This run uses the ASAP7 PDK with modified .lib files. The gates' delay, capacitance and power values were changed, so the results differ from those of the original ASAP7. The other PDK files (.lef, .gds, wire RC) are unchanged.

--- config.mk ---
export PLATFORM = asap7
export DESIGN_NAME = data_mem_arbiter
export DESIGN_NICKNAME = d
export VERILOG_FILES = /design/src/rtl/arb_pkg.sv /design/src/rtl/rr_pick2.sv /design/src/rtl/data_mem_arbiter.sv
export SDC_FILE = /design/constraint.sdc
export NUM_CORES = 1
export LEC_CHECK = 0
export BUFFER_PORTS_ARGS = -buffer_cell BUFx4_ASAP7_75t_R
export CORE_UTILIZATION = 30
export CORNER = TC
export DETAILED_ROUTE_END_ITERATION = 10
export PLACE_DENSITY = 0.51
export SLEW_MARGIN = 20
export SYNTH_ARGS = -nofsm -noshare
export SYNTH_HDL_FRONTEND = slang
export SYNTH_SLANG_ARGS = --single-unit
export TC_NLDM_LIB_FILES = /design/modified/asap7sc7p5t_AO_RVT_TT_nldm_211120.lib /design/modified/asap7sc7p5t_INVBUF_RVT_TT_nldm_220122.lib /design/modified/asap7sc7p5t_OA_RVT_TT_nldm_211120.lib /design/modified/asap7sc7p5t_SIMPLE_RVT_TT_nldm_211120.lib /design/modified/asap7sc7p5t_SEQ_RVT_TT_nldm_220123.lib
--- constraint.sdc ---
# times in ps, capacitances in fF
create_clock -name clk -period 380 [get_ports clk]
set_input_delay 38 -clock clk [delete_from_list [all_inputs] [get_ports clk]]
set_output_delay 38 -clock clk [all_outputs]
set_load 1 [all_outputs]
--- src/rtl/arb_pkg.sv ---
// Shared types and constants for the data memory arbiter slice.
package arb_pkg;

  typedef enum logic [1:0] {
    ST_IDLE   = 2'd0,
    ST_ACCESS = 2'd1,
    ST_DONE   = 2'd2
  } arb_state_e;

  localparam logic PORT_CPU = 1'b0;
  localparam logic PORT_DBG = 1'b1;

endpackage

--- src/rtl/rr_pick2.sv ---
// Combinational two-way round-robin chooser; the pointer names the winner on a tie.
module rr_pick2
  import arb_pkg::*;
(
  input  logic req0,
  input  logic req1,
  input  logic pointer,
  output logic grant_valid,
  output logic grant_id
);

  always_comb begin
    grant_valid = req0 | req1;
    grant_id    = PORT_CPU;
    if (req0 && req1) begin
      grant_id = pointer;
    end else if (req1) begin
      grant_id = PORT_DBG;
    end
  end

endmodule

--- src/rtl/data_mem_arbiter.sv ---
// Shares the single-port data memory between the CPU (port 0) and debug (port 1) paths.
// Each access is IDLE -> ACCESS -> DONE; memory-side outputs are registered.
module data_mem_arbiter
  import arb_pkg::*;
#(
  parameter int unsigned DATA_W = 32,
  parameter int unsigned ADDR_W = 32,
  parameter int unsigned DEPTH  = 8
) (
  input  logic              clk,
  input  logic              reset,
  input  logic              req0,
  input  logic              we0,
  input  logic [ADDR_W-1:0] addr0,
  input  logic [DATA_W-1:0] wdata0,
  output logic              ack0,
  output logic [DATA_W-1:0] rdata0,
  input  logic              req1,
  input  logic              we1,
  input  logic [ADDR_W-1:0] addr1,
  input  logic [DATA_W-1:0] wdata1,
  output logic              ack1,
  output logic [DATA_W-1:0] rdata1,
  output logic              err,
  output logic [ADDR_W-1:0] mem_address,
  output logic [DATA_W-1:0] mem_writeData,
  output logic              mem_memWrite,
  output logic              mem_memRead,
  input  logic [DATA_W-1:0] mem_readData
);

  arb_state_e state_q, state_d;
  logic ptr_q, ptr_d;
  logic id_q, id_d;
  logic we_q, we_d;
  logic oor_q, oor_d;

  logic grant_valid, grant_id;
  logic              sel_we, sel_oor;
  logic [ADDR_W-1:0] sel_addr;
  logic [DATA_W-1:0] sel_wdata;

  logic              ack0_d, ack1_d, err_d;
  logic [DATA_W-1:0] rdata0_d, rdata1_d;
  logic [ADDR_W-1:0] mem_address_d;
  logic [DATA_W-1:0] mem_writeData_d;
  logic              mem_memWrite_d, mem_memRead_d;

  rr_pick2 u_pick (
    .req0        (req0),
    .req1        (req1),
    .pointer     (ptr_q),
    .grant_valid (grant_valid),
    .grant_id    (grant_id)
  );

  assign sel_we    = (grant_id == PORT_DBG) ? we1    : we0;
  assign sel_addr  = (grant_id == PORT_DBG) ? addr1  : addr0;
  assign sel_wdata = (grant_id == PORT_DBG) ? wdata1 : wdata0;
  assign sel_oor   = (sel_addr >= ADDR_W'(DEPTH));

  always_ff @(posedge clk) begin
    if (!reset) begin
      state_q       <= ST_IDLE;
      ptr_q         <= PORT_CPU;
      id_q          <= PORT_CPU;
      we_q          <= 1'b0;
      oor_q         <= 1'b0;
      ack0          <= 1'b0;
      ack1          <= 1'b0;
      err           <= 1'b0;
      rdata0        <= '0;
      rdata1        <= '0;
      mem_address   <= '0;
      mem_writeData <= '0;
      mem_memWrite  <= 1'b0;
      mem_memRead   <= 1'b0;
    end else begin
      state_q       <= state_d;
      ptr_q         <= ptr_d;
      id_q          <= id_d;
      we_q          <= we_d;
      oor_q         <= oor_d;
      ack0          <= ack0_d;
      ack1          <= ack1_d;
      err           <= err_d;
      rdata0        <= rdata0_d;
      rdata1        <= rdata1_d;
      mem_address   <= mem_address_d;
      mem_writeData <= mem_writeData_d;
      mem_memWrite  <= mem_memWrite_d;
      mem_memRead   <= mem_memRead_d;
    end
  end

  // The pointer only moves when both ports were asking.
  always_comb begin
    state_d = state_q;
    ptr_d   = ptr_q;
    id_d    = id_q;
    we_d    = we_q;
    oor_d   = oor_q;
    case (state_q)
      ST_IDLE: begin
        if (grant_valid) begin
          state_d = ST_ACCESS;
          id_d    = grant_id;
          we_d    = sel_we;
          oor_d   = sel_oor;
          if (req0 && req1) ptr_d = ~ptr_q;
        end
      end
      ST_ACCESS: state_d = ST_DONE;
      ST_DONE:   state_d = ST_IDLE;
      default:   state_d = ST_IDLE;
    endcase
  end

  // Memory outputs are loaded at the grant edge so they are stable for the whole ACCESS cycle.
  always_comb begin
    mem_address_d   = mem_address;
    mem_writeData_d = mem_writeData;
    mem_memWrite_d  = 1'b0;
    mem_memRead_d   = 1'b0;
    ack0_d          = 1'b0;
    ack1_d          = 1'b0;
    err_d           = 1'b0;
    rdata0_d        = rdata0;
    rdata1_d        = rdata1;
    case (state_q)
      ST_IDLE: begin
        if (grant_valid) begin
          mem_address_d   = sel_addr;
          mem_writeData_d = sel_wdata;
          mem_memWrite_d  = sel_we & ~sel_oor;
          mem_memRead_d   = ~sel_we & ~sel_oor;
        end
      end
      ST_ACCESS: begin
        ack0_d = (id_q == PORT_CPU);
        ack1_d = (id_q == PORT_DBG);
        err_d  = oor_q;
        if (!we_q) begin
          if (id_q == PORT_DBG) rdata1_d = oor_q ? '0 : mem_readData;
          else                  rdata0_d = oor_q ? '0 : mem_readData;
        end
      end
      default: ;
    endcase
  end

endmodule

--- asap7_excerpts/config.mk ---
# Excerpt of asap7/config.mk
# The design's config.mk overrides what is set with ?=.
export DONT_USE_CELLS          = *x1p*_ASAP7* *xp*_ASAP7*
export DONT_USE_CELLS          += SDF* ICG*
export MIN_ROUTING_LAYER       ?= M2
export MIN_CLK_ROUTING_LAYER   ?= M4
export MAX_ROUTING_LAYER       ?= M7
--- asap7_excerpts/tech.lef ---
# Excerpt of asap7/lef/asap7_tech_1x_201209.lef
LAYER M1
  TYPE ROUTING ;
  DIRECTION VERTICAL ;
  PITCH 0.036 ;
  WIDTH 0.018 ;
END M1
LAYER M2
  TYPE ROUTING ;
  DIRECTION HORIZONTAL ;
  WIDTH 0.018 ;
  PITCH 0.045 0.036 ;
END M2
LAYER M3
  TYPE ROUTING ;
  DIRECTION VERTICAL ;
  PITCH 0.036 ;
  WIDTH 0.018 ;
END M3
LAYER M4
  TYPE ROUTING ;
  DIRECTION HORIZONTAL ;
  PITCH 0.048 ;
  WIDTH 0.024 ;
END M4
LAYER M5
  TYPE ROUTING ;
  DIRECTION VERTICAL ;
  PITCH 0.048 ;
  WIDTH 0.024 ;
END M5
LAYER M6
  TYPE ROUTING ;
  DIRECTION HORIZONTAL ;
  PITCH 0.064 ;
  WIDTH 0.032 ;
END M6
LAYER M7
  TYPE ROUTING ;
  DIRECTION VERTICAL ;
  PITCH 0.064 ;
  WIDTH 0.032 ;
  TYPE ROUTING ;
  DIRECTION VERTICAL ;
END M7
# Excerpt of asap7/lef/asap7sc7p5t_28_R_1x_220121a.lef
SITE asap7sc7p5t
  CLASS CORE ;
  SIZE 0.054 BY 0.270 ;
END asap7sc7p5t
--- asap7_excerpts/setRC.tcl ---
# Excerpt of asap7/setRC.tcl
# kohm/um and fF/um, for estimates until the routed wires are extracted.
set_layer_rc -layer M2 -resistance 4.62311E-02 -capacitance 1.84542E-01
set_layer_rc -layer M3 -resistance 3.63251E-02 -capacitance 1.53955E-01
set_layer_rc -layer M4 -resistance 2.03083E-02 -capacitance 1.89434E-01
set_layer_rc -layer M5 -resistance 1.93005E-02 -capacitance 1.71593E-01
set_layer_rc -layer M6 -resistance 1.18619E-02 -capacitance 1.76146E-01
set_layer_rc -layer M7 -resistance 1.25311E-02 -capacitance 1.47030E-01
set_wire_rc -signal -resistance 3.23151E-02 -capacitance 1.73323E-01
set_wire_rc -clock -resistance 5.13971E-02 -capacitance 1.44549E-01
--- asap7_excerpts/modified/cells.lib ---
/* modified .lib: these are not the original PDK's values */
/* An excerpt, not the whole library; the values are the modified ones that the flow read. It holds,
   for a selection of cell families, the type with the most instances after synthesis. It also
   covers part of the worst setup path after synthesis. Some of that path's arcs have their delay
   table, with only the index points near the path's slews and loads. Of an arc's conditions, only
   those that set its delay on the path are kept. Further tables are examples, with their first few
   index points only. Units and nominal conditions, the same in each file, are given once. Other
   cells, attributes and tables are omitted. */
/* /design/modified/asap7sc7p5t_AO_RVT_TT_nldm_211120.lib (modified) */
library (asap7sc7p5t_AO_RVT_TT_nldm_211120) {
  delay_model : table_lookup;
  capacitive_load_unit (1,ff);
  leakage_power_unit : "1pW";
  time_unit : "1ps";
  voltage_unit : "1V";
  input_threshold_pct_fall : 50;
  input_threshold_pct_rise : 50;
  nom_voltage : 0.7;
  output_threshold_pct_fall : 50;
  output_threshold_pct_rise : 50;
  slew_lower_threshold_pct_fall : 10;
  slew_lower_threshold_pct_rise : 10;
  slew_upper_threshold_pct_fall : 90;
  slew_upper_threshold_pct_rise : 90;
  lu_table_template (delay_template_7x7_x1) {
    variable_1 : input_net_transition;
    variable_2 : total_output_net_capacitance;
  }
  cell (AO21x1_ASAP7_75t_R) {
    area : 0.08748;
    leakage_power () {
      value : 90.9998;
    }
    pin (Y) {
      direction : output;
      function : "(A1 * A2) + (B)";
    }
    pin (A1) {
      direction : input;
      capacitance : 0.572706;
      rise_capacitance : 0.572706;
      fall_capacitance : 0.563903;
    }
    pin (A2) {
      direction : input;
      capacitance : 0.587121;
      rise_capacitance : 0.587121;
      fall_capacitance : 0.586698;
    }
    pin (B) {
      direction : input;
      capacitance : 0.587859;
      rise_capacitance : 0.581445;
      fall_capacitance : 0.587859;
    }
  }
  cell (AO222x2_ASAP7_75t_R) {
    area : 0.17496;
    pin (Y) {
      direction : output;
      function : "(A1 * A2) + (B1 * B2) + (C1 * C2)";
      timing () {
        related_pin : "B1";
        timing_sense : positive_unate;
        timing_type : combinational;
        when : "(A1 * !A2 * B2 * C1 * !C2)";
        cell_fall (delay_template_7x7_x1) {
          index_1 ("5, 10, 20, 40");
          index_2 ("1.44, 2.88");
          values ( \
            "53.8333, 59.5685", \
            "55.4293, 61.1419", \
            "58.4522, 64.1399", \
            "64.8401, 70.5471" \
          );
        }
      }
    }
    pin (A1) {
      direction : input;
      capacitance : 0.564398;
      rise_capacitance : 0.556986;
      fall_capacitance : 0.564398;
    }
    pin (A2) {
      direction : input;
      capacitance : 0.530106;
      rise_capacitance : 0.5301;
      fall_capacitance : 0.530106;
    }
    pin (B1) {
      direction : input;
      capacitance : 0.56073;
      rise_capacitance : 0.553896;
      fall_capacitance : 0.56073;
    }
    pin (B2) {
      direction : input;
      capacitance : 0.514017;
      rise_capacitance : 0.514017;
      fall_capacitance : 0.51272;
    }
    pin (C1) {
      direction : input;
      capacitance : 0.606818;
      rise_capacitance : 0.606818;
      fall_capacitance : 0.605891;
    }
    pin (C2) {
      direction : input;
      capacitance : 0.562161;
      rise_capacitance : 0.562161;
      fall_capacitance : 0.554754;
    }
  }
}
/* /design/modified/asap7sc7p5t_INVBUF_RVT_TT_nldm_220122.lib (modified) */
library (asap7sc7p5t_INVBUF_RVT_TT_nldm_211120) {
  lu_table_template (delay_template_7x7_x1) {
    variable_1 : input_net_transition;
    variable_2 : total_output_net_capacitance;
  }
  power_lut_template (power_template_7x7_x1) {
    variable_1 : input_transition_time;
    variable_2 : total_output_net_capacitance;
  }
  cell (BUFx2_ASAP7_75t_R) {
    area : 0.0729;
    leakage_power () {
      value : 147.34;
    }
    pin (Y) {
      direction : output;
      function : "A";
      timing () {
        related_pin : "A";
        timing_sense : positive_unate;
        timing_type : combinational;
        cell_rise (delay_template_7x7_x1) {
          index_1 ("5, 10");
          index_2 ("1.44, 2.88");
          values ( \
            "16.4535, 19.6749", \
            "18.1807, 21.3344" \
          );
        }
      }
      internal_power () {
        related_pin : "A";
        rise_power (power_template_7x7_x1) {
          index_1 ("5, 10, 20");
          index_2 ("1.44, 2.88, 5.76");
          values ( \
            "0.152938, 0.160252, 0.166856", \
            "0.14973, 0.156437, 0.163916", \
            "0.143054, 0.147335, 0.152137" \
          );
        }
      }
    }
    pin (A) {
      direction : input;
      capacitance : 0.577021;
      rise_capacitance : 0.577021;
      fall_capacitance : 0.576968;
    }
  }
  cell (INVx1_ASAP7_75t_R) {
    area : 0.04374;
    leakage_power () {
      value : 49.624;
    }
    pin (Y) {
      direction : output;
      function : "!A";
      timing () {
        related_pin : "A";
        timing_sense : negative_unate;
        timing_type : combinational;
        cell_rise (delay_template_7x7_x1) {
          index_1 ("5, 10");
          index_2 ("0.72, 1.44, 2.88");
          values ( \
            "7.11436, 10.1365, 16.0428", \
            "8.96034, 11.9644, 17.8323" \
          );
        }
      }
    }
    pin (A) {
      direction : input;
      capacitance : 0.867899;
      rise_capacitance : 0.867899;
      fall_capacitance : 0.867506;
    }
  }
}
/* /design/modified/asap7sc7p5t_OA_RVT_TT_nldm_211120.lib (modified) */
library (asap7sc7p5t_OA_RVT_TT_nldm_211120) {
  lu_table_template (delay_template_7x7_x1) {
    variable_1 : input_net_transition;
    variable_2 : total_output_net_capacitance;
  }
  power_lut_template (power_template_7x7_x1) {
    variable_1 : input_transition_time;
    variable_2 : total_output_net_capacitance;
  }
  cell (OA211x2_ASAP7_75t_R) {
    area : 0.11664;
    leakage_power () {
      value : 115.666;
    }
    pin (Y) {
      direction : output;
      function : "(A1 * B * C) + (A2 * B * C)";
      timing () {
        related_pin : "A1";
        timing_sense : positive_unate;
        timing_type : combinational;
        cell_rise (delay_template_7x7_x1) {
          index_1 ("5, 10, 20");
          index_2 ("1.44, 2.88");
          values ( \
            "27.3517, 31.7045", \
            "28.8166, 33.175", \
            "32.0346, 36.3771" \
          );
        }
      }
      internal_power () {
        related_pin : "C";
        when : "(!A1 * A2 * B)";
        rise_power (power_template_7x7_x1) {
          index_1 ("5, 10, 20");
          index_2 ("1.44, 2.88");
          values ( \
            "0.171504, 0.177137", \
            "0.169708, 0.175468", \
            "0.168428, 0.173747" \
          );
        }
      }
    }
    pin (A1) {
      direction : input;
      capacitance : 0.444164;
      rise_capacitance : 0.439642;
      fall_capacitance : 0.444164;
    }
    pin (A2) {
      direction : input;
      capacitance : 0.470386;
      rise_capacitance : 0.470152;
      fall_capacitance : 0.470386;
    }
    pin (B) {
      direction : input;
      capacitance : 0.358369;
      rise_capacitance : 0.358369;
      fall_capacitance : 0.35267;
    }
    pin (C) {
      direction : input;
      capacitance : 0.368053;
      rise_capacitance : 0.368053;
      fall_capacitance : 0.360229;
    }
  }
}
/* /design/modified/asap7sc7p5t_SIMPLE_RVT_TT_nldm_211120.lib (modified) */
library (asap7sc7p5t_SIMPLE_RVT_TT_nldm_211120) {
  lu_table_template (delay_template_7x7_x1) {
    variable_1 : input_net_transition;
    variable_2 : total_output_net_capacitance;
  }
  cell (AND2x2_ASAP7_75t_R) {
    area : 0.08748;
    pin (Y) {
      direction : output;
      function : "(A * B)";
      timing () {
        related_pin : "A";
        timing_sense : positive_unate;
        timing_type : combinational;
        cell_fall (delay_template_7x7_x1) {
          index_1 ("40, 80");
          index_2 ("1.44, 2.88, 5.76");
          values ( \
            "32.3808, 35.6143, 40.9965", \
            "42.4297, 45.9018, 51.5485" \
          );
        }
      }
    }
    pin (A) {
      direction : input;
      capacitance : 0.642824;
      rise_capacitance : 0.642824;
      fall_capacitance : 0.625237;
    }
    pin (B) {
      direction : input;
      capacitance : 0.700008;
      rise_capacitance : 0.699613;
      fall_capacitance : 0.700008;
    }
  }
  cell (AND3x1_ASAP7_75t_R) {
    area : 0.08748;
    leakage_power () {
      value : 68.5168;
    }
    pin (Y) {
      direction : output;
      function : "(A * B * C)";
    }
    pin (A) {
      direction : input;
      capacitance : 0.784374;
      rise_capacitance : 0.783506;
      fall_capacitance : 0.784374;
    }
    pin (B) {
      direction : input;
      capacitance : 0.73551;
      rise_capacitance : 0.73551;
      fall_capacitance : 0.719664;
    }
    pin (C) {
      direction : input;
      capacitance : 0.734546;
      rise_capacitance : 0.734546;
      fall_capacitance : 0.717238;
    }
  }
  cell (AND4x2_ASAP7_75t_R) {
    area : 0.11664;
    pin (Y) {
      direction : output;
      function : "(A * B * C * D)";
      timing () {
        related_pin : "C";
        timing_sense : positive_unate;
        timing_type : combinational;
        cell_rise (delay_template_7x7_x1) {
          index_1 ("20, 40");
          index_2 ("1.44, 2.88, 5.76");
          values ( \
            "38.6711, 43.4568, 51.2287", \
            "42.224, 47.0003, 54.7104" \
          );
        }
      }
    }
    pin (A) {
      direction : input;
      capacitance : 0.790156;
      rise_capacitance : 0.788868;
      fall_capacitance : 0.790156;
    }
    pin (B) {
      direction : input;
      capacitance : 0.733036;
      rise_capacitance : 0.733036;
      fall_capacitance : 0.718495;
    }
    pin (C) {
      direction : input;
      capacitance : 0.729748;
      rise_capacitance : 0.729748;
      fall_capacitance : 0.713457;
    }
    pin (D) {
      direction : input;
      capacitance : 0.752535;
      rise_capacitance : 0.752535;
      fall_capacitance : 0.73566;
    }
  }
  cell (NAND2x1_ASAP7_75t_R) {
    area : 0.08748;
    leakage_power () {
      value : 92.1479;
    }
    pin (Y) {
      direction : output;
      function : "(!A) + (!B)";
      timing () {
        related_pin : "A";
        timing_sense : negative_unate;
        timing_type : combinational;
        cell_rise (delay_template_7x7_x1) {
          index_1 ("5, 10, 20");
          index_2 ("0.72, 1.44, 2.88");
          values ( \
            "10.2733, 13.2079, 18.9316", \
            "11.9716, 15.0025, 20.707", \
            "15.5932, 18.567, 24.3422" \
          );
        }
      }
    }
    pin (A) {
      direction : input;
      capacitance : 1.0991;
      rise_capacitance : 1.0991;
      fall_capacitance : 1.05891;
    }
    pin (B) {
      direction : input;
      capacitance : 1.09927;
      rise_capacitance : 1.09762;
      fall_capacitance : 1.09927;
    }
  }
  cell (NOR2x1_ASAP7_75t_R) {
    area : 0.08748;
    leakage_power () {
      value : 119.812;
    }
    pin (Y) {
      direction : output;
      function : "(!A * !B)";
      timing () {
        related_pin : "B";
        timing_sense : negative_unate;
        timing_type : combinational;
        cell_rise (delay_template_7x7_x1) {
          index_1 ("10, 20, 40");
          index_2 ("0.72, 1.44, 2.88");
          values ( \
            "13.8902, 18.203, 26.2725", \
            "17.5574, 22.63, 30.9209", \
            "22.4161, 29.1919, 39.8407" \
          );
        }
      }
    }
    pin (A) {
      direction : input;
      capacitance : 1.06144;
      rise_capacitance : 1.02157;
      fall_capacitance : 1.06144;
    }
    pin (B) {
      direction : input;
      capacitance : 1.07821;
      rise_capacitance : 1.07821;
      fall_capacitance : 1.07559;
    }
  }
  cell (OR4x1_ASAP7_75t_R) {
    area : 0.10206;
    leakage_power () {
      value : 78.1677;
    }
    pin (Y) {
      direction : output;
      function : "(A) + (B) + (C) + (D)";
    }
    pin (A) {
      direction : input;
      capacitance : 0.655793;
      rise_capacitance : 0.655793;
      fall_capacitance : 0.651748;
    }
    pin (B) {
      direction : input;
      capacitance : 0.60704;
      rise_capacitance : 0.595181;
      fall_capacitance : 0.60704;
    }
    pin (C) {
      direction : input;
      capacitance : 0.602555;
      rise_capacitance : 0.590732;
      fall_capacitance : 0.602555;
    }
    pin (D) {
      direction : input;
      capacitance : 0.623955;
      rise_capacitance : 0.610271;
      fall_capacitance : 0.623955;
    }
  }
  cell (OR5x1_ASAP7_75t_R) {
    area : 0.11664;
    pin (Y) {
      direction : output;
      function : "(A) + (B) + (C) + (D) + (E)";
      timing () {
        related_pin : "E";
        timing_sense : positive_unate;
        timing_type : combinational;
        cell_fall (delay_template_7x7_x1) {
          index_1 ("5, 10, 20");
          index_2 ("0.72, 1.44");
          values ( \
            "34.9797, 38.4891", \
            "35.8282, 39.3093", \
            "37.2794, 40.7645" \
          );
        }
      }
    }
    pin (A) {
      direction : input;
      capacitance : 0.568327;
      rise_capacitance : 0.568327;
      fall_capacitance : 0.566827;
    }
    pin (B) {
      direction : input;
      capacitance : 0.516634;
      rise_capacitance : 0.503972;
      fall_capacitance : 0.516634;
    }
    pin (C) {
      direction : input;
      capacitance : 0.514807;
      rise_capacitance : 0.501781;
      fall_capacitance : 0.514807;
    }
    pin (D) {
      direction : input;
      capacitance : 0.5155;
      rise_capacitance : 0.502745;
      fall_capacitance : 0.5155;
    }
    pin (E) {
      direction : input;
      capacitance : 0.556538;
      rise_capacitance : 0.54286;
      fall_capacitance : 0.556538;
    }
  }
  cell (XNOR2x2_ASAP7_75t_R) {
    area : 0.16038;
    leakage_power () {
      value : 302.767;
    }
    pin (Y) {
      direction : output;
      function : "(A * B) + (!A * !B)";
      timing () {
        related_pin : "A";
        timing_sense : positive_unate;
        timing_type : combinational;
        when : "B";
        cell_rise (delay_template_7x7_x1) {
          index_1 ("5, 10");
          index_2 ("1.44, 2.88");
          values ( \
            "28.8239, 33.6883", \
            "30.3436, 35.2075" \
          );
        }
      }
    }
    pin (A) {
      direction : input;
      capacitance : 1.23527;
      rise_capacitance : 1.22986;
      fall_capacitance : 1.23527;
    }
    pin (B) {
      direction : input;
      capacitance : 1.19424;
      rise_capacitance : 1.19424;
      fall_capacitance : 1.06143;
    }
  }
}
/* /design/modified/asap7sc7p5t_SEQ_RVT_TT_nldm_220123.lib (modified) */
library (asap7sc7p5t_SEQ_RVT_TT_nldm_220123) {
  lu_table_template (delay_template_7x7) {
    variable_1 : input_net_transition;
    variable_2 : total_output_net_capacitance;
  }
  power_lut_template (passive_power_template_7x1) {
    variable_1 : input_transition_time;
  }
  cell (DFFHQNx1_ASAP7_75t_R) {
    area : 0.2916;
    leakage_power () {
      value : 186.087;
    }
    pin (QN) {
      direction : output;
      function : "IQN";
      timing () {
        related_pin : "CLK";
        timing_sense : non_unate;
        timing_type : rising_edge;
        cell_fall (delay_template_7x7) {
          index_1 ("5, 10, 20");
          index_2 ("1.44, 2.88, 5.76");
          values ( \
            "70.3744, 81.9334, 99.206", \
            "72.7894, 84.3495, 101.623", \
            "77.3388, 88.8965, 106.174" \
          );
        }
      }
    }
    pin (CLK) {
      direction : input;
      capacitance : 0.498473;
      rise_capacitance : 0.49819;
      fall_capacitance : 0.498473;
      internal_power () {
        when : "(!D * !QN)";
        fall_power (passive_power_template_7x1) {
          index_1 ("5, 10");
          values ( \
            "0.585314, 0.581813" \
          );
        }
      }
    }
    pin (D) {
      direction : input;
      capacitance : 0.586763;
      rise_capacitance : 0.586763;
      fall_capacitance : 0.583491;
    }
    ff (IQN,IQNN) {
      clocked_on : "CLK";
      next_state : "!D";
    }
  }
}
(results with the modified .lib)
Cells and area after synthesis, for the excerpt's cell types:

Instances and area
* BUFx2: number 192, area of all instances 13.997 µm²
* DFFHQNx1: number 139, area of all instances 40.532 µm²
* INVx1: number 138, area of all instances 6.036 µm²
* OA211x2: number 129, area of all instances 15.047 µm²
* AO21x1: number 101, area of all instances 8.835 µm²
* NAND2x1: number 99, area of all instances 8.661 µm²
* AND3x1: number 67, area of all instances 5.861 µm²
* AND2x2: number 39, area of all instances 3.412 µm²
* OR4x1: number 13, area of all instances 1.327 µm²
* OR5x1: number 3, area of all instances 0.350 µm²
* NOR2x1: number 3, area of all instances 0.262 µm²
* AND4x2: number 2, area of all instances 0.233 µm²
* AO222x2: number 1, area of all instances 0.175 µm²
* XNOR2x2: number 1, area of all instances 0.160 µm²
* types not in the excerpt (10): number 24, area of all instances 2.712 µm²
* total: number 951, area of all instances 107.600 µm²

Cell delays on the worst setup path before layout:

No wires, ideal clock.

* kind: reg2reg
* clock arrival at the launching flip-flop: 0.0 ps

Arc by arc
* DFFHQNx1: timing arc CLK -> QN, edge in and out rise -> fall, slew at the input 0.0 ps, load 3.48 fF, arc delay 83.1 ps
* AND2x2: timing arc A -> Y, edge in and out fall -> fall, slew at the input 53.9 ps, load 2.85 fF, arc delay 39.1 ps
* OR5x1: timing arc E -> Y, edge in and out fall -> fall, slew at the input 15.9 ps, load 0.56 fF, arc delay 35.9 ps
* AO222x2: timing arc B1 -> Y, edge in and out fall -> fall, slew at the input 11.5 ps, load 2.38 fF, arc delay 59.6 ps
* NOR2x1: timing arc B -> Y, edge in and out fall -> rise, slew at the input 25.0 ps, load 1.46 fF, arc delay 24.4 ps
* AND4x2: timing arc C -> Y, edge in and out rise -> rise, slew at the input 30.1 ps, load 0.59 fF, arc delay 37.6 ps

* data arrival time: 279.8 ps
* data required time: 351.5 ps
* path slack: 71.6 ps

(results with the modified .lib)
==> impl_metrics.env <==
export IMPL_grt_remaining_overflow=0
export IMPL_cts_tree="done"
export IMPL_m2_length_um=1070
export IMPL_cp_start_kind="flop"
export IMPL_setup_tns_ps=0
export IMPL_cts_htree_levels=4
export IMPL_post_layout_nonfiller_instances=1248
export IMPL_p_leak_uw=0.1196
export IMPL_cts_setup_buffers=0
export IMPL_nFillCells=1787
export IMPL_seq_area_frac_synth=0.3767
export IMPL_required_ps=446
export IMPL_clock_path_buffers=2
export IMPL_cts_hold_buf=2
export IMPL_avgSynthCellArea_um2=0.1131
export IMPL_synthTopCellsByCount="BUFx2, DFFHQNx1, INVx1, OA211x2, AO21x1"
export IMPL_finalCritPeriodShare=0.8541
export IMPL_vias=8189
export IMPL_firstDrtPassIters=4
export IMPL_cts_buffers=17
export IMPL_ys_ff_latch=139
export IMPL_syn_cell_area_um2=107.6
export IMPL_drive_gt1_frac=0.4847
export IMPL_drv_cap=0
export IMPL_period_minus_slack_ps=324.6
export IMPL_critical_path_class="flop to flop"
export IMPL_fin_skew_ps=5.230
export IMPL_wl_per_cell_um=2.274
export IMPL_io_pins=299
export IMPL_totalPowerFinal_uw=1214
export IMPL_first_global_vias=7798
export IMPL_port_buffers=298
export IMPL_m4WireLength_um=429
export IMPL_timing_slew_headroom=0.2543
export IMPL_p_per_area_nw_per_um2=9038
export IMPL_dp_cells=1200
export IMPL_yosysTopAreaCell="DFFHQNx1"
export IMPL_synth_async_sr_flop_share=0
export IMPL_drt_antenna_violating_nets=0
export IMPL_cp_slowest_stage_delay_ps=91
export IMPL_post_cts_resized=0
export IMPL_place_hpwl_um=2055
export IMPL_place_area_um2=128.7
export IMPL_yosysUniqueCellTypes=24
export IMPL_yosysWarningCount=1
export IMPL_cts_root_buffer="BUFx4"
export IMPL_cp_num_buf_inv=1
export IMPL_grt_use_total=0.07785
export IMPL_slowest_stage="DFFHQNx1"
export IMPL_slew_viol_final=0
export IMPL_cp_end_kind="flop"
export IMPL_synth_ff_type="DFFHQNx1"
export IMPL_drc=0
export IMPL_fp_dieArea_um2=438.4
export IMPL_crit_chain="NAND2x1, BUFx6f, AND3x1, AO21x1, OA211x2"
export IMPL_path_delay_family="simple AND/OR/NAND/NOR gates"
export IMPL_setup_viol=0
export IMPL_place_congestion=0.5569
export IMPL_start_util=0.3056
export IMPL_area_growth_synth_to_final_pct=24.78
export IMPL_status="completed"
export IMPL_hold_viol_final=0
export IMPL_worst_slew_pin_slew_ps=238.6
export IMPL_grt_pass1_wl_um=4228
export IMPL_die_h_um=20.94
export IMPL_dr_wl_m3_um=1127
export IMPL_ys_top_cells_by_area="DFFHQNx1, OA211x2, BUFx2"
export IMPL_worstPathMaxFanout=49
export IMPL_rsz0062_at_grt="no"
export IMPL_clock_latency_ps=84
export IMPL_post_drt_via_cell_ratio=6.562
export IMPL_wirelength_um=2838
export IMPL_rows=69
export IMPL_synth_most_common_cell="BUFx2"
export IMPL_design_area_um2=134.3
export IMPL_fmax_mhz=3081
export IMPL_grt_max_degree=81
export IMPL_synthCells=951
export IMPL_die_w_um=20.94
export IMPL_num_nets_final=1263
export IMPL_cts_sinks=139
export IMPL_path_clk_slew_ps=16
export IMPL_syn_nets=1117
export IMPL_cp_arrival_ps=390
export IMPL_antenna_cells=0
export IMPL_hp_class="input pin to flop"
export IMPL_synth_top_area_share=0.3767
export IMPL_irDropWorstVdd_v=0.003555
export IMPL_core_area_um2=352.1
export IMPL_drtIter0Drc=184
per-stage QoR:
step	hold WS, ps	utilization	worst slack, ps
6_report	7.082	0.3813	55.44
2_1_floorplan	47.06	-	71.63
3_3_place_gp	77.98	0.3655	57.57
3_5_place_dp	77.47	0.3655	54.55
4_1_cts	1.883	0.3784	56.80
5_1_grt	-0.2655	0.3813	39.87
area by class of cell:
class,count,area [µm²],area share
multi-input cells,473,45.97,0.3424
clock buffers,18,3.441,0.02563
inverters,139,6.109,0.04550
well taps,138,4.024,0.02997
repair buffers,327,33.18,0.2472
clock inverters,14,0.9769,0.007276
flip-flops and latches,139,40.56,0.3021
cells in the final DEF, fill, tap and decap left out, types with 3 or more instances in the layout:
cell type,synthesis,layout
OR4x1,13,13
BUFx2,192,17
INVx3,1,4
BUFx6f,5,6
OA21x2,3,3
INVx2,0,7
BUFx10,0,17
DFFHQNx1,139,137
AND3x1,67,67
OR5x1,3,3
AO21x1,101,101
NOR2x1,3,3
NAND2x1,99,99
BUFx3,3,6
OA211x2,129,129
BUFx4,0,299
INVx4,0,4
OR3x1,6,6
INVx1,138,138
AND2x2,39,39
worst min-delay path, stage by stage:
cell,delay [ps]
BUFx4,21
AND2x2,19
OA211x2,31
layer usage:
| metal | global-route usage | vias up | share of wire |
|---|---|---|---|
| M1 | - | 3303 | - |
| M2 | 0.1633 | 4134 | 0.38 |
| M3 | 0.1279 | 550 | 0.40 |
| M4 | 0.05952 | 198 | 0.15 |
| M5 | 0.03846 | 4 | 0.074 |
| M6 | 0 | 0 | 0 |
| M7 | 0 | - | 0 |
logic make-up (layout without fill, tap and decap cells):
family	after synthesis	in the layout	share of synthesized area
XOR/XNOR	1	1	0.001491
AND/OR/NAND/NOR	233	233	0.1932
flip-flops	139	139	0.3767
AO/OA/AOI/OAI	239	239	0.2325
buffers and inverters	339	498	0.1961
final timing paths:
| kind | slack, ps | end | from | cells past startpoint |
|---|---|---|---|---|
| max | 55 | mem_writeData[19] | ptr_q | 5 |
| min | 7 | rdata0[8] | mem_readData[8] | 3 |
| max reg2reg | 55 | mem_writeData[19] | ptr_q | 5 |
| min reg2reg | 91 | state_q[1] | state_q[0] | 2 |
flip-flops by register name, indices dropped and copies added, names as in the netlist, 2 cells and up:
signal and count:
state_q 2, rdata1 32, mem_address 32, mem_writeData 32
rdata0 32
power breakdown:
part / switching (µW) / leakage (µW) / internal, µW
clock network: 199 / 0.00647 / 173
registers: 29.2 / 0.0253 / 505
logic: 140 / 0.0878 / 167
No activity file was read; power rests on OpenSTA's default activity.
